===== config.mk =====
export PLATFORM = asap7
export DESIGN_NAME = reflex_game_ctrl
export DESIGN_NICKNAME = d
export VERILOG_FILES = /design/src/rtl/reflex_game_ctrl.sv
export SDC_FILE = /design/constraint.sdc
export NUM_CORES = 1
export LEC_CHECK = 0
export ABC_AREA = 1
export BUFFER_PORTS_ARGS = -buffer_cell BUFx3_ASAP7_75t_R
export CAP_MARGIN = 30
export CORE_UTILIZATION = 60
export CORNER = BC
export CTS_CLUSTER_SIZE = 40
export DETAILED_ROUTE_END_ITERATION = 7
export GPL_ROUTABILITY_DRIVEN = 0
export HOLD_SLACK_MARGIN = 5.0
export MAX_ROUTING_LAYER = M5
export PLACE_DENSITY = 0.79
export SYNTH_ARGS = -nofsm -noshare
export SYNTH_HDL_FRONTEND = slang
export SYNTH_SLANG_ARGS = --single-unit

===== constraint.sdc =====
# times in ps, capacitances in fF
create_clock -name clk -period 490 [get_ports clk]
set_clock_uncertainty 20 [all_clocks]
set_input_delay 24.5 -clock clk [delete_from_list [all_inputs] [get_ports clk]]
set_output_delay 24.5 -clock clk [all_outputs]
set_load 0.5 [all_outputs]

===== src/rtl/reflex_game_ctrl.sv =====
// Round controller for the reflex trainer: runs a fixed-length round,
// lights pseudo-random one-hot targets, judges button presses and keeps
// a saturating score. All outputs come straight from registers.
module reflex_game_ctrl #(
  parameter int TICK_DIV       = 100000000,
  parameter int GAME_SECONDS   = 30,
  parameter int TARGET_TIMEOUT = 150000000,
  parameter int SCORE_MAX      = 99
) (
  input  logic       clk,
  input  logic       rst,
  input  logic       start,
  input  logic [3:0] btn,
  output logic [3:0] target_led,
  output logic [4:0] elapsed_time,
  output logic [6:0] score,
  output logic       busy,
  output logic       game_over
);

  localparam int TICK_W = $clog2(TICK_DIV);
  localparam int TO_W   = $clog2(TARGET_TIMEOUT);

  typedef enum logic [1:0] {S_IDLE, S_ARM, S_WAIT, S_DONE} state_t;

  state_t            r_state;
  logic [7:0]        r_lfsr;
  logic [1:0]        r_prev;
  logic [TICK_W-1:0] r_tick;
  logic [TO_W-1:0]   r_to;
  logic [3:0]        r_target;
  logic [4:0]        r_elapsed;
  logic [6:0]        r_score;
  logic              r_busy;
  logic              r_game_over;

  logic       w_lfsr_fb;
  logic [1:0] w_cand;
  logic       w_running;
  logic       w_tick_wrap;
  logic       w_final_tick;
  logic       w_hit;
  logic       w_miss;
  logic       w_timeout;

  function automatic logic [6:0] f_sat_inc(input logic [6:0] v);
    return (v >= 7'(SCORE_MAX)) ? 7'(SCORE_MAX) : v + 7'd1;
  endfunction

  function automatic logic [6:0] f_sat_dec(input logic [6:0] v);
    return (v == 7'd0) ? 7'd0 : v - 7'd1;
  endfunction

  // Taps x^8+x^6+x^5+x^4+1, shifting toward the MSB.
  assign w_lfsr_fb = r_lfsr[7] ^ r_lfsr[5] ^ r_lfsr[4] ^ r_lfsr[3];
  // Never light the same LED twice in a row: bump a repeat to the next one.
  assign w_cand    = (r_lfsr[1:0] == r_prev) ? (r_lfsr[1:0] + 2'd1) : r_lfsr[1:0];

  assign w_running    = (r_state == S_ARM) || (r_state == S_WAIT);
  assign w_tick_wrap  = w_running && (r_tick == TICK_W'(TICK_DIV - 1));
  assign w_final_tick = w_tick_wrap && (r_elapsed == 5'(GAME_SECONDS - 1));
  // A hit is exactly the lit bit; any extra or different bit is a miss.
  assign w_hit        = (btn == r_target) && (r_target != 4'd0);
  assign w_miss       = (btn != 4'd0) && ((btn & ~r_target) != 4'd0);
  assign w_timeout    = (r_to == TO_W'(TARGET_TIMEOUT - 1));

  assign target_led   = r_target;
  assign elapsed_time = r_elapsed;
  assign score        = r_score;
  assign busy         = r_busy;
  assign game_over    = r_game_over;

  // Free-running target generator, reseeded only by reset.
  always_ff @(posedge clk or negedge rst) begin
    if (!rst) begin
      r_lfsr <= 8'hA5;
    end else begin
      r_lfsr <= {r_lfsr[6:0], w_lfsr_fb};
    end
  end

  // Round FSM with second timer, target selection and scoring.
  always_ff @(posedge clk or negedge rst) begin
    if (!rst) begin
      r_state     <= S_IDLE;
      r_prev      <= 2'd0;
      r_tick      <= '0;
      r_to        <= '0;
      r_target    <= 4'd0;
      r_elapsed   <= 5'd0;
      r_score     <= 7'd0;
      r_busy      <= 1'b0;
      r_game_over <= 1'b0;
    end else begin
      if (w_running) begin
        if (w_tick_wrap) begin
          r_tick    <= '0;
          r_elapsed <= r_elapsed + 5'd1;
        end else begin
          r_tick <= r_tick + TICK_W'(1);
        end
      end

      case (r_state)
        S_IDLE: begin
          if (start) begin
            r_state   <= S_ARM;
            r_busy    <= 1'b1;
            r_elapsed <= 5'd0;
            r_score   <= 7'd0;
            r_tick    <= '0;
          end
        end
        S_ARM: begin
          r_target <= 4'b0001 << w_cand;
          r_prev   <= w_cand;
          r_to     <= '0;
          r_state  <= S_WAIT;
        end
        S_WAIT: begin
          if (w_hit) begin
            r_score  <= f_sat_inc(r_score);
            r_target <= 4'd0;
            r_state  <= S_ARM;
          end else if (w_miss) begin
            r_score  <= f_sat_dec(r_score);
            r_target <= 4'd0;
            r_state  <= S_ARM;
          end else if (w_timeout) begin
            r_target <= 4'd0;
            r_state  <= S_ARM;
          end else begin
            r_to <= r_to + TO_W'(1);
          end
        end
        S_DONE: begin
          if (start) begin
            r_state     <= S_ARM;
            r_busy      <= 1'b1;
            r_game_over <= 1'b0;
            r_elapsed   <= 5'd0;
            r_score     <= 7'd0;
            r_tick      <= '0;
          end
        end
        default: r_state <= S_IDLE;
      endcase

      // Restart beats end-of-round; end-of-round beats the WAIT/ARM outcome
      // but keeps any score change made above.
      if (w_running) begin
        if (start) begin
          r_state   <= S_ARM;
          r_target  <= 4'd0;
          r_elapsed <= 5'd0;
          r_score   <= 7'd0;
          r_tick    <= '0;
        end else if (w_final_tick) begin
          r_state     <= S_DONE;
          r_target    <= 4'd0;
          r_busy      <= 1'b0;
          r_game_over <= 1'b1;
        end
      end
    end
  end

endmodule

==> results.cfg, run 1 <==
[yosys]
yosys.area.top_type_share = 0.365
netlist_instances = 679
synthArstFlopShare = 1.00
synth_area_per_cell_um2 = 0.130
synth_top_cell_by_area = DFFASRHQNx1
synth_area_leaders = DFFASRHQNx1 36%, NOR2x1 9.6%, NAND2x1 8.1%
synth-seq-cells = 85
synth_warnings = 1
synth-main-ff-cell = DFFASRHQNx1
ys_types = 31
ys_seq_area_frac = 0.365
netlist_area_um2 = 88.3

[place]
place_ws_ps = 185
portBuffers = 24
dp_hpwl_um = 1250

[sta]
setup_violations = 0
worst_pin_slew_ps = 105
rsz0062_at_grt = false
final.period_utilization = 0.640
hold_violations = 0
setup_slack_ps = 176
drv_slew = 0
slew_headroom = 0.673
tns_ps = 0
fmax_ghz = 3.19
timing.final.crit_period_ps = 314

[floorplan]
die_w_um = 14.1
die_area_um2 = 200
die_h_um = 14.1
coreArea_um2 = 144
start_util = 0.614
io_pins = 25
rows = 44

[setup_path]
r2r-start = r_state[0]$_DFF_PN0_
reg2reg_to = r_to[11]$_DFFE_PN0P_
crit_fanout = 21
cp.arrival_ps = 330
reg2reg_depth = 10
cp.required_ps = 506
worst_setup_path_start_kind = register
r2r_setup_slack_ps = 176
crit_type = reg -> reg
end_kind = register

[clocking]
clk_latency_ps = 49
cts.path.max_buffers = 2
clk_pin_slew_ps = 19
cts_resized = 0
postCtsSetupRepairBufs = 0
cts_htree_levels = 3
cts_tree = done
cts_buffers = 9
cts_sinks = 85
root_buffer = BUFx4

[final_layout]
register_area_um2 = 32.2
multi_input_area_um2 = 50.2
syn2layout_area_growth_pct = 10.9
antenna_cells = 0
final_core_util = 0.681
nets = 797
drive_gt1_frac = 0.181
fillers = 808

[hold_path]
min_delay_worst_endpoint = r_state[0]$_DFF_PN0_
hp-start = btn[0]
hold_path.class = in -> reg
whs_path_depth = 7

[power_and_ir_drop]
leakagePower_uw = 0.0474
p_per_area_nw_per_um2 = 4640
peakVddDrop_uv = 1440

[route]
wire_per_inst_um = 1.84
via_per_inst = 6.87
routed_wirelength_um = 1630
post-route-drc-count = 0
drt_iter0_drc = 143
drt-pass1-iter-count = 3
final_antenna_net_count = 0
vias = 6065

[status]
outcome = finished clean

[global_route]
grt.total_usage = 0.139
grt_overflow_total = 0
grt_first_pass_wirelength_um = 2710
first_global_vias = 5702
grt_max_degree = 57

[flow_run]
drv_cap = 0
## where the power goes
group	internal [uW]	switching, uW	leakage, uW
Clock	79.3	90.8	0.00138
Combinational	38.2	76.0	0.0375
Sequential	160	10.7	0.00856
Total	277	178	0.0474
## synth_stat cells, types with 14 or more instances
cell type	instances
NOR2x1	97
INVx1	86
DFFASRHQNx1	85
NAND2x1	82
AOI21x1	45
AND3x1	43
OAI21x1	40
AND2x2	38
AO21x1	31
NAND3x1	25
XOR2x2	19
BUFx2	14
## critical path: stages, from the launching register on
cell and delay (ps):
DFFASRHQNx1 55, INVx2 16, NOR2x2 38, INVx3 22, NOR2x1 14, OAI21x1 18, OAI21x1 13, BUFx3 35
INVx3 32, NOR2x1 12, AO21x1 13
## repair_timing
item / CTS / global route
hold buffers: 9 / 0
hold endpoints to repair: 101 / 0
setup endpoints to repair: 0 / 0
## metal layers
metal	vias up	GRT usage	wire length, um
M1	2322	-	-
M2	3372	0.251	618
M3	344	0.219	821
M4	27	0.0261	165
M5	0	0.0207	25
M6	0	-	0
M7	-	-	0
## cell usage in the layout (no fill, tap or decap)
cell	count
NAND2x1	82
INVx1	86
NOR3x1	5
TIEHIx1	85
AND3x2	1
NAND2x2	1
XOR2x2	19
BUFx8	3
AOI21x1	45
AOI211x1	2
INVx4	1
AO22x1	3
OR3x1	2
BUFx3	25
DFFASRHQNx1	85
AND3x1	43
INVx5	1
OAI21x1	40
BUFx10	1
OR5x1	1
XNOR2x2	5
INVx3	2
OR2x2	4
INVx2	2
BUFx2	11
AO21x1	31
BUFx4	9
NAND3x1	25
AOI22x1	6
AND4x1	13
NOR2x1	97
AND2x2	38
AND2x4	1
OA21x2	13
BUFx16f	1
NOR2x2	6
## cells by family (layout without fill, tap and decap cells)
kind of cell / count (synthesis) / after routing / share of synthesized area
AOI/OAI and AO/OA: 140 / 140 / 0.176
other: 1 / 85 / 0.000495
xor gates and xnor gates: 24 / 24 / 0.0436
DFF: 85 / 85 / 0.365
and+or+nand+nor: 319 / 319 / 0.349
buffers and inverters: 110 / 142 / 0.0657
## final cells by class
cell class	instances	area share
Multi-Input combinational cell	483	0.513
Tap cell	88	0.0262
Sequential cell	85	0.329
Inverter	90	0.0411
Clock buffer	14	0.0162
Tie cell	85	0.0380
Timing Repair Buffer	36	0.0344
Clock inverter	2	0.00194
## state kept, by name (all words and copies together) (netlist names)
signal and flops:
r_prev 2, busy 1, game_over 1, r_lfsr 8, r_tick 27, score 7, r_to 28, elapsed_time 5
target_led 4, r_state 2
## metrics by stage
stage                     power (uW)  instance area, um^2  hold WS, ps  std cells
after floorplan                  270                 92.0        -21.3        763
after global placement           284                 94.9         11.4        856
after detailed placement         287                 95.5         11.8        858
after CTS                        456                 97.9         7.47        883
after global routing             470                 97.9         9.85        883
final                            455                 97.9         9.24        883
## worst max-delay path by stage
| stage | start | to | slack, ps |
|---|---|---|---|
| 2_1_floorplan | r_state[1]$_DFF_PN0_ | r_tick[16]$_DFF_PN0_ | 251 |
| 3_3_place_gp | r_state[0]$_DFF_PN0_ | r_to[11]$_DFFE_PN0P_ | 192 |
| 3_5_place_dp | r_state[0]$_DFF_PN0_ | r_to[11]$_DFFE_PN0P_ | 185 |
| 4_1_cts | r_state[0]$_DFF_PN0_ | r_to[11]$_DFFE_PN0P_ | 181 |
| 5_1_grt | r_state[0]$_DFF_PN0_ | r_to[11]$_DFFE_PN0P_ | 168 |
| 6_report | r_state[0]$_DFF_PN0_ | r_to[11]$_DFFE_PN0P_ | 176 |
No activity file was read; power rests on OpenSTA's default activity.
==> run 2: changes to the inputs <==
--- a/config.mk
+++ b/config.mk
@@ -8,14 +8,14 @@
 export ABC_AREA = 1
 export BUFFER_PORTS_ARGS = -buffer_cell BUFx3_ASAP7_75t_R
 export CAP_MARGIN = 30
-export CORE_UTILIZATION = 60
+export CORE_UTILIZATION = 57
 export CORNER = BC
 export CTS_CLUSTER_SIZE = 40
 export DETAILED_ROUTE_END_ITERATION = 7
 export GPL_ROUTABILITY_DRIVEN = 0
 export HOLD_SLACK_MARGIN = 5.0
 export MAX_ROUTING_LAYER = M5
-export PLACE_DENSITY = 0.79
+export PLACE_DENSITY = 0.78
 export SYNTH_ARGS = -nofsm -noshare
 export SYNTH_HDL_FRONTEND = slang
 export SYNTH_SLANG_ARGS = --single-unit
==> constraint.sdc (replaced) <==
# times in ps, capacitances in fF
create_clock -name clk -period 275 [get_ports clk]
set_clock_uncertainty 20 [all_clocks]
set_input_delay 13.75 -clock clk [delete_from_list [all_inputs] [get_ports clk]]
set_output_delay 13.75 -clock clk [all_outputs]
set_load 0.5 [all_outputs]
==> results.cfg, run 2 (synthesis results as in run 1) <==
[sta]
worst_pin_slew_ps = 173
drv_slew = 0
tns_ps = 0
hold_violations = 0
timing.final.crit_period_ps = 258
rsz0062_at_grt = false
setup_slack_ps = 17.4
setup_violations = 0
final.period_utilization = 0.937
slew_headroom = 0.461
fmax_ghz = 3.88

[route]
vias = 6046
drt-pass1-iter-count = 3
final_antenna_net_count = 0
via_per_inst = 6.70
drt_iter0_drc = 138
routed_wirelength_um = 1630
wire_per_inst_um = 1.81
post-route-drc-count = 0

[setup_path]
crit_type = reg -> reg
worstPathCellList = AND2x2 -> NOR2x2 -> AND2x4 -> AND3x1 -> NAND2x1 -> NOR2x1 -> NAND2x1 -> AOI21x1 -> BUFx2
cp.required_ps = 295
cp.arrival_ps = 278
crit_fanout = 6
slowest_delay_ps = 63
end_kind = register
cp_top_family = simple AND/OR/NAND/NOR gates
cpMaxStageDelayCell = DFFASRHQNx1
critPathBufInv = 1
worst_setup_path_start_kind = register
crit_top_cell = NAND2x1

[final_layout]
regMostFlops = r_to
syn2layout_area_growth_pct = 12.1
layout_commonest_cell = NOR2x1
drive_gt1_frac = 0.198
largest_reg_flops = 28
antenna_cells = 0
nets = 814
final_cell_mix = 97 x NOR2x1, 86 x INVx1, 85 x DFFASRHQNx1, 85 x TIEHIx1, 82 x NAND2x1
reg_top3 = r_to: 28 flops, r_tick: 27 flops, r_lfsr: 8 flops

[clocking]
cts_tree = done
cts.path.max_buffers = 2
cts_htree_levels = 3
cts_sinks = 85
clk_pin_slew_ps = 22
root_buffer = BUFx4
postCtsSetupRepairBufs = 0
cts_buffers = 9
cts_resized = 0
clk_latency_ps = 50

[place]
dp_hpwl_um = 1230
portBuffers = 24
place_ws_ps = 26.3

[floorplan]
io_pins = 25
rows = 45
die_h_um = 14.4
coreArea_um2 = 150
die_area_um2 = 209
start_util = 0.588
die_w_um = 14.4

[status]
outcome = finished clean

[power_and_ir_drop]
leakagePower_uw = 0.0483
internal_power_uw = 477
seq_power_share = 0.370
peakVddDrop_uv = 3000
power_frac_comb = 0.263
swShare = 0.415
pwr-share-clk = 0.367
switchingPower_uw = 339
p_per_area_nw_per_um2 = 8250

[global_route]
first_global_vias = 5708
grt.total_usage = 0.129
grt_max_degree = 46
grt_first_pass_wirelength_um = 2690
grt_overflow_total = 0

[flow_run]
drv_cap = 0

[hold_path]
hold_path.class = in -> reg
## run 2: cell types whose count changed in the layout (fill, tap and decap cells not counted), sizes merged
cell,previous run,this run
BUF,50,63
INV,92,96
## run 2: worst min-delay path: cells and delay by family
kind / cells / cell delay, ps
AND/OR/NAND/NOR: 2 / 31
AO/OA/AOI/OAI: 4 / 34
buffers and inverters: 1 / 12
## run 2: routing by layer
layer  routed length (um)  up-vias  GRT usage
M6                      0        0          -
M2                    597     3367      0.224
M7                      0        -          -
M5                     24        0     0.0206
M3                    882      296      0.215
M4                    130       27     0.0181
M1                      -     2356          -
## run 2: area by class of cell
class	instances	area (um^2)
clock buffers	10	1.15
clock inverters	6	0.539
fillers	811	51.3
inverters	90	4.02
multi-input cells	483	50.2
flip-flops and latches	85	32.2
well taps	90	2.62
tie cells	85	3.72
repair buffers	53	4.45
## run 2: final timing paths
path | startpoint | endpoint | slack [ps] | cells after the start
worst max-delay path | r_state[1]$_DFF_PN0_ | r_state[1]$_DFF_PN0_ | 17 | 9
worst min-delay path | btn[3] | score[1]$_DFF_PN0_ | 7 | 7
worst max register to register | r_state[1]$_DFF_PN0_ | r_state[1]$_DFF_PN0_ | 17 | 9
worst min register to register | r_lfsr[6]$_DFF_PN0_ | r_lfsr[7]$_DFF_PN1_ | 12 | 1
max in group asynchronous | rst | r_lfsr[5]$_DFF_PN1_ | 140 | 6
min in group asynchronous | rst | score[3]$_DFF_PN0_ | 9 | 7
## run 2: what timing repair did
item	4_1_cts	5_1_grt
hold buffers	17	0
endpoints found under the setup margin	0	0
endpoints found under the hold margin	97	0
## run 2: metrics by stage
step / util / std cells / area, um^2 / hold WS, ps / power [uW]
floorplan: - / 763 / 92.0 / -32.0 / 481
global placement: 0.639 / 869 / 96.0 / 11.3 / 514
detailed placement: 0.639 / 869 / 96.0 / 10.1 / 516
CTS: 0.659 / 902 / 98.9 / 5.20 / 819
global route: 0.659 / 902 / 98.9 / 7.18 / 845
finish: 0.659 / 902 / 98.9 / 7.47 / 816
## run 2: power by group through the flow
| stage | Combinational, uW | Clock (uW) | Sequential, uW |
|---|---|---|---|
| finish | 214 | 300 | 302 |
| floorplan | 171 | 0 | 309 |
| detailed placement | 205 | 0 | 311 |
| global placement | 203 | 0 | 311 |
| CTS | 213 | 304 | 302 |
| global route | 223 | 318 | 303 |
==> run 3: changes to the inputs <==
--- a/config.mk
+++ b/config.mk
@@ -16,6 +16,7 @@
 export HOLD_SLACK_MARGIN = 5.0
 export MAX_ROUTING_LAYER = M5
 export PLACE_DENSITY = 0.78
+export RECOVER_POWER = 50
 export SYNTH_ARGS = -nofsm -noshare
 export SYNTH_HDL_FRONTEND = slang
 export SYNTH_SLANG_ARGS = --single-unit
==> results.cfg, run 3 (synthesis results as in run 1) <==
[status]
outcome = finished clean

[sta]
rsz0062_at_grt = false
slew_headroom = 0.461
hold_violations = 0
fmax_ghz = 3.88
tns_ps = 0
setup_violations = 0
holdWs_ps = 7.47
worst_pin_slew_ps = 173
final.period_utilization = 0.937
drv_slew = 0
timing.final.crit_period_ps = 258

[setup_path]
crit_type = reg -> reg
worstPathCellList = AND2x2 -> NOR2x2 -> AND2x4 -> AND3x1 -> NAND2x1 -> NOR2x1 -> NAND2x1 -> AOI21x1 -> BUFx2
cp_top_family = simple AND/OR/NAND/NOR gates
reg2reg_depth = 9
cp-startpoint = r_state[1]$_DFF_PN0_
r2r_setup_slack_ps = 17
crit_fanout = 6
slowest_delay_ps = 63
end_kind = register
r2r-start = r_state[1]$_DFF_PN0_
critPathBufInv = 1
cp.required_ps = 295
cp.arrival_ps = 278
worst_setup_path_start_kind = register
crit_top_cell = NAND2x1
cpMaxStageDelayCell = DFFASRHQNx1
reg2reg_to = r_state[1]$_DFF_PN0_

[route]
routed_wirelength_um = 1630
via_per_inst = 6.70
m4WireLength_um = 130
drt-pass1-iter-count = 3
vias = 6045
post-route-drc-count = 0
drt-m2-wl_um = 597
routed-wl-m3_um = 882
final_antenna_net_count = 0
wire_per_inst_um = 1.81
drt_iter0_drc = 138
topRoutingLayerUsed = M5

[hold_path]
hold_path.class = in -> reg
whs_path_depth = 7
hp-start = btn[3]
min_delay_worst_endpoint = score[1]$_DFF_PN0_

[power_and_ir_drop]
peakVddDrop_uv = 3000
p_per_area_nw_per_um2 = 8250
leakagePower_uw = 0.0481

[clocking]
cts_resized = 0
cts.path.max_buffers = 2
clk_pin_slew_ps = 22
cts_htree_levels = 3
clk_latency_ps = 50
cts_tree = done
holdBufCountCts = 17
root_buffer = BUFx4
cts_buffers = 9
cts_sinks = 85
postCtsSetupRepairBufs = 0

[final_layout]
register_area_um2 = 32.2
layout_commonest_cell = NOR2x1
multi_input_area_um2 = 50.2
nets = 814
final_core_util = 0.658
syn2layout_area_growth_pct = 12.0
regMostFlops = r_to
final_cell_mix = 97 x NOR2x1, 86 x INVx1, 85 x DFFASRHQNx1, 85 x TIEHIx1, 82 x NAND2x1
fillers = 812
antenna_cells = 0
reg_top3 = r_to: 28 flops, r_tick: 27 flops, r_lfsr: 8 flops
largest_reg_flops = 28
drive_gt1_frac = 0.198

[global_route]
grt.total_usage = 0.129
grt_max_degree = 46
grt_overflow_total = 0
first_global_vias = 5708
grt_first_pass_wirelength_um = 2690

[floorplan]
die_area_um2 = 209
coreArea_um2 = 150
io_pins = 25
die_w_um = 14.4
die_h_um = 14.4
start_util = 0.588
rows = 45

[flow_run]
drv_cap = 0

[place]
dp_hpwl_um = 1230
portBuffers = 24
run 3: cell count changes in the layout (fill, tap and decap cells not counted):
cell    before  now
BUFx6f       1    0
BUFx2       17   20
BUFx3       35   33
run 3: worst register-to-register path, stage delays in order (launching register included):
cell and delay [ps]:
DFFASRHQNx1 63, AND2x2 28, NOR2x2 9, AND2x4 16, AND3x1 38, NAND2x1 19, NOR2x1 17, NAND2x1 12
AOI21x1 10, BUFx2 16
run 3: layout make-up:
type,count,share of cell area
well taps,90,0.0266
flip-flops and latches,85,0.326
clock inverters,6,0.00546
multi-input cells,483,0.508
clock buffers,10,0.0117
tie cells,85,0.0376
inverters,90,0.0407
repair buffers,53,0.0440
run 3: how the worst max path moves through the flow:
stage                                   end  slack (ps)  cells after the start
floorplan              r_tick[16]$_DFF_PN0_          36                      8
global placement    target_led[2]$_DFF_PN0_          31                      8
detailed placement  target_led[2]$_DFF_PN0_          26                      8
CTS                    r_state[1]$_DFF_PN0_          20                      9
global route           r_state[1]$_DFF_PN0_          11                      9
finish                 r_state[1]$_DFF_PN0_          17                      9
run 3: routing by layer:
metal  global-route usage  up-vias
M3                  0.215      296
M6                      -        0
M7                      -        -
M4                 0.0181       27
M1                      -     2356
M5                 0.0206        0
M2                  0.224     3366
run 3: power by group:
group | leakage [uW] | internal (uW) | switching (uW)
clock network | 0.00132 | 118 | 182
registers | 0.00856 | 284 | 18.0
logic | 0.0382 | 74.7 | 139
total | 0.0481 | 477 | 339
run 3: per-stage QoR:
step / worst slack, ps / cell area [um^2] / instances / total power (uW)
3_5_place_dp: 26.3 / 96.0 / 869 / 516
5_1_grt: 11.0 / 98.8 / 902 / 844
3_3_place_gp: 30.6 / 96.0 / 869 / 514
6_report: 17.4 / 98.8 / 902 / 815
2_1_floorplan: 36.2 / 92.0 / 763 / 481
4_1_cts: 19.5 / 98.9 / 902 / 819
